`config.mk`:
```
export PLATFORM = asap7
export DESIGN_NAME = regfile_mp
export DESIGN_NICKNAME = d
export VERILOG_FILES = /design/src/rtl/regfile_mp_pkg.sv /design/src/rtl/regfile_scoreboard.sv /design/src/rtl/regfile_mp.sv
export SDC_FILE = /design/constraint.sdc
export NUM_CORES = 2
export LEC_CHECK = 0
export BUFFER_PORTS_ARGS = -buffer_cell BUFx2_ASAP7_75t_R
export CAP_MARGIN = 10
export CORE_MARGIN = 2
export CORE_UTILIZATION = 30
export CORNER = BC
export DETAILED_ROUTE_END_ITERATION = 8
export SYNTH_ARGS = -nofsm -noshare
export SYNTH_HDL_FRONTEND = slang
export SYNTH_HIERARCHICAL = 1
export SYNTH_MINIMUM_KEEP_SIZE = 0
export SYNTH_SLANG_ARGS = --single-unit
```
`constraint.sdc`:
```
# times in ps, capacitances in fF
create_clock -name clk -period 290 [get_ports clk]
set_clock_uncertainty 20 [all_clocks]
set_input_delay 43.5 -clock clk [delete_from_list [all_inputs] [get_ports clk]]
set_output_delay 43.5 -clock clk [all_outputs]
set_load 0.5 [all_outputs]
```
`src/rtl/regfile_mp_pkg.sv`:
```
// rtl/regfile_mp_pkg.sv - shared defaults and element types for the integer register file
package regfile_mp_pkg;

  localparam int XLEN_DEFAULT = 32;
  localparam int AW_DEFAULT   = 5;

  typedef logic [XLEN_DEFAULT-1:0] word_t;
  typedef logic [AW_DEFAULT-1:0]   addr_t;
  typedef addr_t                   regidx_t;

endpackage

```
`src/rtl/regfile_scoreboard.sv`:
```
// rtl/regfile_scoreboard.sv - pending-write busy bits with reserve/release priority and per-port lookup
module regfile_scoreboard #(
  parameter int AW          = 5,
  parameter int NR          = 2,
  parameter int NW          = 1,
  parameter bit BYPASS      = 1'b1,
  parameter bit DBG_RELEASE = 1'b0
) (
  input  logic             clk,
  input  logic             reset,
  input  logic [NR*AW-1:0] rs_addr,
  output logic [NR-1:0]    rs_busy,
  input  logic [NW-1:0]    rd_en,
  input  logic [NW*AW-1:0] rd_addr,
  input  logic             rsv_en,
  input  logic [AW-1:0]    rsv_addr
);
  localparam int DEPTH = 1 << AW;

  logic [DEPTH-1:0] busy_q, busy_d;
  logic [DEPTH-1:0] rel, rsv;

  // Reserve is applied after release so a new producer supersedes the retiring one.
  always_comb begin
    rel = '0;
    rsv = '0;
    for (int j = 0; j < NW; j++) begin
      if (rd_en[j] && rd_addr[j*AW +: AW] != '0) begin
        rel[rd_addr[j*AW +: AW]] = 1'b1;
      end
    end
    if (rsv_en && rsv_addr != '0) begin
      rsv[rsv_addr] = 1'b1;
    end
    busy_d = (busy_q & ~rel) | rsv;
  end

  always_ff @(posedge clk) begin
    if (reset) begin
      busy_q <= '0;
    end else begin
      busy_q <= busy_d;
    end
  end

  always_comb begin
    rs_busy = '0;
    for (int i = 0; i < NR; i++) begin
      rs_busy[i] = busy_q[rs_addr[i*AW +: AW]] &&
                   !(BYPASS && rel[rs_addr[i*AW +: AW]] && !rsv[rs_addr[i*AW +: AW]]);
    end
  end

  if (DBG_RELEASE) begin : g_dbg_release
    always_ff @(posedge clk) begin
      if (!reset) begin
        for (int r = 1; r < DEPTH; r++) begin
          assert (!(rel[r] && !busy_q[r]))
            else $warning("regfile_scoreboard: release of non-busy register %0d", r);
        end
      end
    end
  end

endmodule

```
`src/rtl/regfile_mp.sv`:
```
// rtl/regfile_mp.sv - parametrised multi-port integer register file with bypass and pending-write scoreboard
module regfile_mp
  import regfile_mp_pkg::*;
#(
  parameter int XLEN        = XLEN_DEFAULT,
  parameter int AW          = AW_DEFAULT,
  parameter int NR          = 2,
  parameter int NW          = 1,
  parameter bit BYPASS      = 1'b1,
  parameter bit DBG_RELEASE = 1'b0
) (
  input  logic               clk,
  input  logic               reset,
  input  logic [NR*AW-1:0]   rs_addr,
  output logic [NR*XLEN-1:0] rs_data,
  output logic [NR-1:0]      rs_busy,
  input  logic [NW-1:0]      rd_en,
  input  logic [NW*AW-1:0]   rd_addr,
  input  logic [NW*XLEN-1:0] rd_data,
  input  logic               rsv_en,
  input  logic [AW-1:0]      rsv_addr
);
  localparam int DEPTH = 1 << AW;

  if (NW < 1 || NW > 4) begin : g_bad_nw
    $error("regfile_mp: NW must be in 1..4");
  end
  if (AW < 1) begin : g_bad_aw
    $error("regfile_mp: AW must be at least 1");
  end
  if (XLEN < 1) begin : g_bad_xlen
    $error("regfile_mp: XLEN must be at least 1");
  end

  logic [XLEN-1:0]  regs_q [DEPTH];
  logic [DEPTH-1:0] valid_q, valid_d;
  logic [DEPTH-1:0] wr_hit;
  logic [XLEN-1:0]  wr_val [DEPTH];

  // Ascending port order lets the highest-index writer win for both storage and bypass.
  always_comb begin
    wr_hit = '0;
    for (int r = 0; r < DEPTH; r++) begin
      wr_val[r] = '0;
    end
    for (int j = 0; j < NW; j++) begin
      if (rd_en[j] && rd_addr[j*AW +: AW] != '0) begin
        wr_hit[rd_addr[j*AW +: AW]] = 1'b1;
        wr_val[rd_addr[j*AW +: AW]] = rd_data[j*XLEN +: XLEN];
      end
    end
    valid_d = valid_q | wr_hit;
  end

  always_ff @(posedge clk) begin
    if (reset) begin
      valid_q <= '0;
    end else begin
      valid_q <= valid_d;
    end
  end

  // Storage itself is never cleared; the valid bits provide the flash clear.
  always_ff @(posedge clk) begin
    if (!reset) begin
      for (int r = 1; r < DEPTH; r++) begin
        if (wr_hit[r]) begin
          regs_q[r] <= wr_val[r];
        end
      end
    end
  end

  always_comb begin
    rs_data = '0;
    for (int i = 0; i < NR; i++) begin
      if (BYPASS && wr_hit[rs_addr[i*AW +: AW]]) begin
        rs_data[i*XLEN +: XLEN] = wr_val[rs_addr[i*AW +: AW]];
      end else if (valid_q[rs_addr[i*AW +: AW]]) begin
        rs_data[i*XLEN +: XLEN] = regs_q[rs_addr[i*AW +: AW]];
      end
    end
  end

  regfile_scoreboard #(
    .AW          (AW),
    .NR          (NR),
    .NW          (NW),
    .BYPASS      (BYPASS),
    .DBG_RELEASE (DBG_RELEASE)
  ) u_scoreboard (
    .clk      (clk),
    .reset    (reset),
    .rs_addr  (rs_addr),
    .rs_busy  (rs_busy),
    .rd_en    (rd_en),
    .rd_addr  (rd_addr),
    .rsv_en   (rsv_en),
    .rsv_addr (rsv_addr)
  );

endmodule

```
Yosys cells after proc, flatten, opt, wreduce, memory -nomap -nowiden
Memory sizes are Yosys's and may differ from the RTL's.
Cells that the tools add are included.

storage, ports and cells
  register bits = 64
  bits of input ports = 56
  RAM bits = 1024
  memories kept = 1
  output and inout port bits = 66
  logic and storage cells = 284

memories
  name    depth  bits a word  read ports  clocked after memory_dff  write ports  RTL line          text
  regs_q  32     32           2           0                         1            regfile_mp.sv:35  logic [XLEN-1:0] regs_q [DEPTH];

operators by class
  reductions and logical operators = 45
  bitwise logic cells = 8
  $lt $le $gt $ge = 10
  muxes and demuxes = 218

operators with widths
  cell                    count
  $mux W32                41
  $and A1024 B1024 Y1024  1
  $mux W1024              1
  $reduce_or A32 Y1       30
  $bmux W32 S5            2
  $demux W32 S5           1
  $mux W5                 30
  $mux W1                 133
  $or A32 B32 Y32         2
  $bmux W1 S5             8
  $and A32 B32 Y32        1
  $not A32 Y32            1
  $lt A5 B6 Y1 const B    4
  $ge A6 B6 Y1 const B    3
  $not A5 Y6              3
  $demux W1 S5            2
  $ge A5 B1 Y1 const B    2
  $reduce_bool A5 Y1      2
  $logic_and A1 B1 Y1     9
  $lt A6 B1 Y1 const B    1
  $logic_not A1 Y1        4

Longest topological paths before layout
  depth after elaboration = 39
  gate-level depth with buffers = 11

Modules after synthesis
The synthesis kept the hierarchy.

modules (own cells, without submodules)
  module              sequential area each (µm²)  cells an instance  area an instance (µm²)  times used
  regfile_mp          298.307                     7922               909.836                 1
  regfile_scoreboard  9.040                       422                47.968                  1

Least setup slack after synthesis
No wires, ideal clock.

  kind = input to output
  start point = in rd_addr[2]
  end point = out rs_data[42]
  setup slack = -18.7 ps
  stages on the path = 10
  data arrival time = 245.2 ps
  buffers on the path = 3
  cell sequence = BUFx3 -> AND2x2 -> AND3x1 -> BUFx3 -> AND4x1 -> OA21x2 -> NOR2x1 -> AO32x2 -> BUFx6f -> AO222x2

on the way
  word-level cells in the longest chain between the ends = 11

RTL lines
  element                                                             RTL line          text
  from (decl)                                                         regfile_mp.sv:18  input logic [NW*AW-1:0] rd_addr,
  $not A5 Y6 (implied by the code)                                    regfile_mp.sv:49  wr_val[rd_addr[j*AW +: AW]] = rd_data[j*XLEN +: XLEN];
  $ge A6 B6 Y1 (implied by the code) or $lt A6 B1 Y1 (tied branches)  regfile_mp.sv:49
  $logic_and A1 B1 Y1 (implied by the code)                           regfile_mp.sv:49
  $mux W32 (implied by the code)                                      regfile_mp.sv:49
  $demux W32 S5                                                       regfile_mp.sv:49
  $and A1024 B1024 Y1024 (no source line)                             -
  $mux W1024                                                          regfile_mp.sv:47  if (rd_en[j] && rd_addr[j*AW +: AW] != '0) begin
  $bmux W32 S5                                                        regfile_mp.sv:78  rs_data[i*XLEN +: XLEN] = wr_val[rs_addr[i*AW +: AW]];
  $mux W32 (implied by the code) (2 in series)                        regfile_mp.sv:78
  $mux W32 *                                                          regfile_mp.sv:77  if (BYPASS && wr_hit[rs_addr[i*AW +: AW]]) begin
  to (decl)                                                           regfile_mp.sv:15  output logic [NR*XLEN-1:0] rs_data,

Mark *: on every way between the ends. The rest lies on a longest branch, timed or not. The select of a mux whose other input is x is not followed.

Worst setup path in the final report
  start point = reg valid_q[5]
  end point = out rs_data[35]

on the way
  word-level cells in the longest chain between the ends = 4

RTL lines
  element                        RTL line          text
  from (decl)                    regfile_mp.sv:36  logic [DEPTH-1:0] valid_q, valid_d;
  from (signal assigned)         regfile_mp.sv:59  valid_q <= valid_d;
  $bmux W1 S5                    regfile_mp.sv:79  end else if (valid_q[rs_addr[i*AW +: AW]]) begin
  $mux W1 (implied by the code)  regfile_mp.sv:79
  $mux W32                       regfile_mp.sv:79
  $mux W32                       regfile_mp.sv:77

Every way passes these cells. The select of a mux whose other input is x is not followed.

==> flow_summary.ini <==
[drt]
via_per_inst = 8.97
dr_wl_m4_mm = 5.71
drc = 0
m3WireLength_mm = 15.8
m2_length_mm = 12.1
drt_wl_total_mm = 34.9
postRouteAntennaNets = 0
first_pass_iters = 7
drt_iter0_markers = 2498
wire_per_inst_um = 3.67
vias = 85400

[synthesis]
synth_warnings = 34
synth_area_per_cell_um2 = 0.115
synthTopCellsByCount = AO21x1 (1,231), DFFHQNx1 (1,054), NAND2x1 (1,050), OA211x2 (976), NOR2x1 (936)
synth_area_um2 = 958
seq_area_frac_synth_pct = 32.1
yosys.area.top_type = DFFHQNx1
synth.distinct_cells = 50
synth_cells = 8344
ys_ff_latch = 1054
yosysTopAreaCellShare_pct = 32.1
synth_fp_nets = 8400
yosysMostFrequentCell = AO21x1
async_flop_share_pct = 0
synth_flop_cell = DFFHQNx1
synth_area_leaders = DFFHQNx1 (32%), OA211x2 (12%), AO21x1 (11%)

[sta]
worst_pin_slew_ps = 134
hold_viol_final = 0
fin_crit_ps = 399
setup_viol = 66
rsz0062_at_grt = true
fin_ws_ps = -109
slew_viol_final = 0
post-route-period-util_pct = 138
maxSlewHeadroom_pct = 58.2
max_freq_ghz = 2.51

[power_and_ir_drop]
power.internal_w = 0.0133
p_comb_share_pct = 29.0
switching_share_pct = 29.3
p_seq_share_pct = 43.4
p_switching_w = 0.00550
leakage_nw = 717
irDropWorstVdd_mv = 7.76
power.density_mw_per_mm2 = 17400
p_clk_share_pct = 27.5

[critical_path]
start_kind = register
end_kind = output pin
crit_fanout = 6
crit_arrival_ps = 335
cp.required_ps = 227
worstSetupPathType = register to output pin

[floorplan]
core_area_mm2 = 0.00317
fp.dieH_um = 60.5
die_area_mm2 = 0.00366
rows = 208
die_w_um = 60.5
ios = 122
start_util_pct = 30.2

[status]
status = finished, violations left
violations = setup timing

[hold_path]
hold_path_class = primary input to register

[global_routing]
grt_first_pass_wirelength_mm = 47.7
track_usage_pct = 10.8
globalRouteOverflowTotal = 0
grt_max_degree = 42
first_global_vias = 71000

[place]
portBuffers = 121
place_ws_ps = -76.0
gp_congestion = 0.659
placed_area_mm2 = 0.00103
place_hpwl_mm = 25.0

[cts]
cts.sinks = 1054
cts_tree = done
cts.htree.levels = 2
clockRootBuffer = BUFx16f
cts_inserted_buffers = 56
clk_latency_ps = 82
cts_buffer_depth = 3
path_clk_slew_ps = 19

[cells_and_area]
drive_gt1_share_pct = 32.4
nNetsFinal = 8898
fillers = 14300
antenna_cells = 0
design_area_mm2 = 0.00108
area.growth.synth_to_final_pct = 12.5

[flow_run]
maxCapViolations = 0
kinds of logic after synthesis:
group | synth area share [%]
AOI/OAI and AO/OA | 29.4
and+or+nand+nor | 28.7
DFF | 32.1
buffers and inverters | 9.59
xor gates and xnor gates | 0.254
final timing paths:
path	start	endpoint	slack, ps	depth (start not counted)
setup / recovery	valid_q[5]	rs_data[35]	-109	9
hold / removal	rd_data[22]	regs_q[16][22]	12	5
hold reg to reg	regs_q[23][2]	regs_q[23][2]	23	1
setup reg to reg	u_scoreboard/busy_q[19]	u_scoreboard/busy_q[19]	151	5
metrics by stage:
stage | setup TNS (ps) | power, W | cells | util, % | hold slack (ps)
final | -6202 | 0.0188 | 9511 | 34.0 | 11.7
after global routing | -6729 | 0.0192 | 9511 | 34.0 | 9.00
after CTS | -6780 | 0.0187 | 9499 | 33.9 | 0.335
after detailed placement | -9519 | 0.0136 | 9256 | 32.6 | 20.8
after global placement | -9277 | 0.0136 | 9256 | 32.6 | 20.9
after floorplan | -649 | 0.0126 | 8344 | - | 18.5
worst max-delay path: stages (launching register included):
cell	delay, ps
DFFHQNx1	47
NAND2x1	8
OA211x2	27
OR3x1	20
AO32x1	25
AO32x2	33
BUFx6f	19
BUFx6f	16
AO32x2	32
BUFx3	17
registers in the layout, summed over array words and instances (netlist names):
register / count
valid_q: 31
u_scoreboard/busy_q: 31
regs_q: 992
power groups by stage:
stage / clock (W) / sequential (W) / combinational [W]
floorplan: 0 / 0.00825 / 0.00437
global route: 0.00533 / 0.00822 / 0.00565
global placement: 0 / 0.00833 / 0.00524
detailed placement: 0 / 0.00833 / 0.00528
CTS: 0.00518 / 0.00817 / 0.00537
finish: 0.00517 / 0.00816 / 0.00546
metal layers:
layer	share of wire, %	vias up	track usage, %
M3	45	7840	20.8
M4	16	821	4.59
M2	35	46900	24.8
M7	0.026	-	0.0239
M1	-	29700	-
M6	0.39	4	0.254
M5	3.1	86	2.13
cell usage in the layout (no fill, tap or decap), types with 6 or more instances in the layout:
master | netlist | routed
BUFx4f | 8 | 14
BUFx24 | 0 | 60
INVx1 | 599 | 591
AND2x2 | 143 | 141
AO31x2 | 6 | 6
AND4x1 | 59 | 59
OR3x1 | 522 | 520
BUFx6f | 20 | 361
INVx3 | 0 | 7
AND3x2 | 3 | 18
AO221x1 | 73 | 70
NAND2x1 | 1050 | 1047
BUFx2 | 775 | 208
BUFx12 | 0 | 10
AO22x1 | 18 | 6
OR4x1 | 15 | 15
XNOR2x2 | 10 | 10
AO32x2 | 1 | 6
AO21x1 | 1231 | 1228
AOI21x1 | 33 | 33
BUFx3 | 60 | 732
AND5x1 | 12 | 12
AND3x1 | 307 | 291
DFFHQNx1 | 1054 | 1054
OAI22x1 | 16 | 16
OA211x2 | 976 | 976
OAI21x1 | 24 | 24
AO22x2 | 2 | 14
OR5x1 | 9 | 9
NOR2x1 | 936 | 935
OR2x2 | 49 | 48
OA21x2 | 206 | 206
AO32x1 | 84 | 79
layout make-up:
| cell class | count | area, µm² | share of cell area [%] |
|---|---|---|---|
| Sequential cell | 1054 | 307 | 28.5 |
| Timing Repair Buffer | 1303 | 135 | 12.5 |
| Inverter | 600 | 26.5 | 2.46 |
| Clock inverter | 7 | 0.846 | 0.0785 |
| Clock buffer | 94 | 30.3 | 2.81 |
| Multi-Input combinational cell | 5827 | 560 | 51.9 |
| Tap cell | 626 | 18.3 | 1.69 |
what timing repair did:
| action | 4_1_cts | 5_1_grt |
|---|---|---|
| endpoints found under the hold margin | 671 | 0 |
| setup endpoints to repair | 66 | 66 |
| gates resized for setup | 65 | 37 |
| pin swaps | 44 | 53 |
| setup buffers | 9 | 13 |
| hold buffers | 135 | 0 |
| cloned | 1 | 0 |
(Power assumes the default switching activity.)
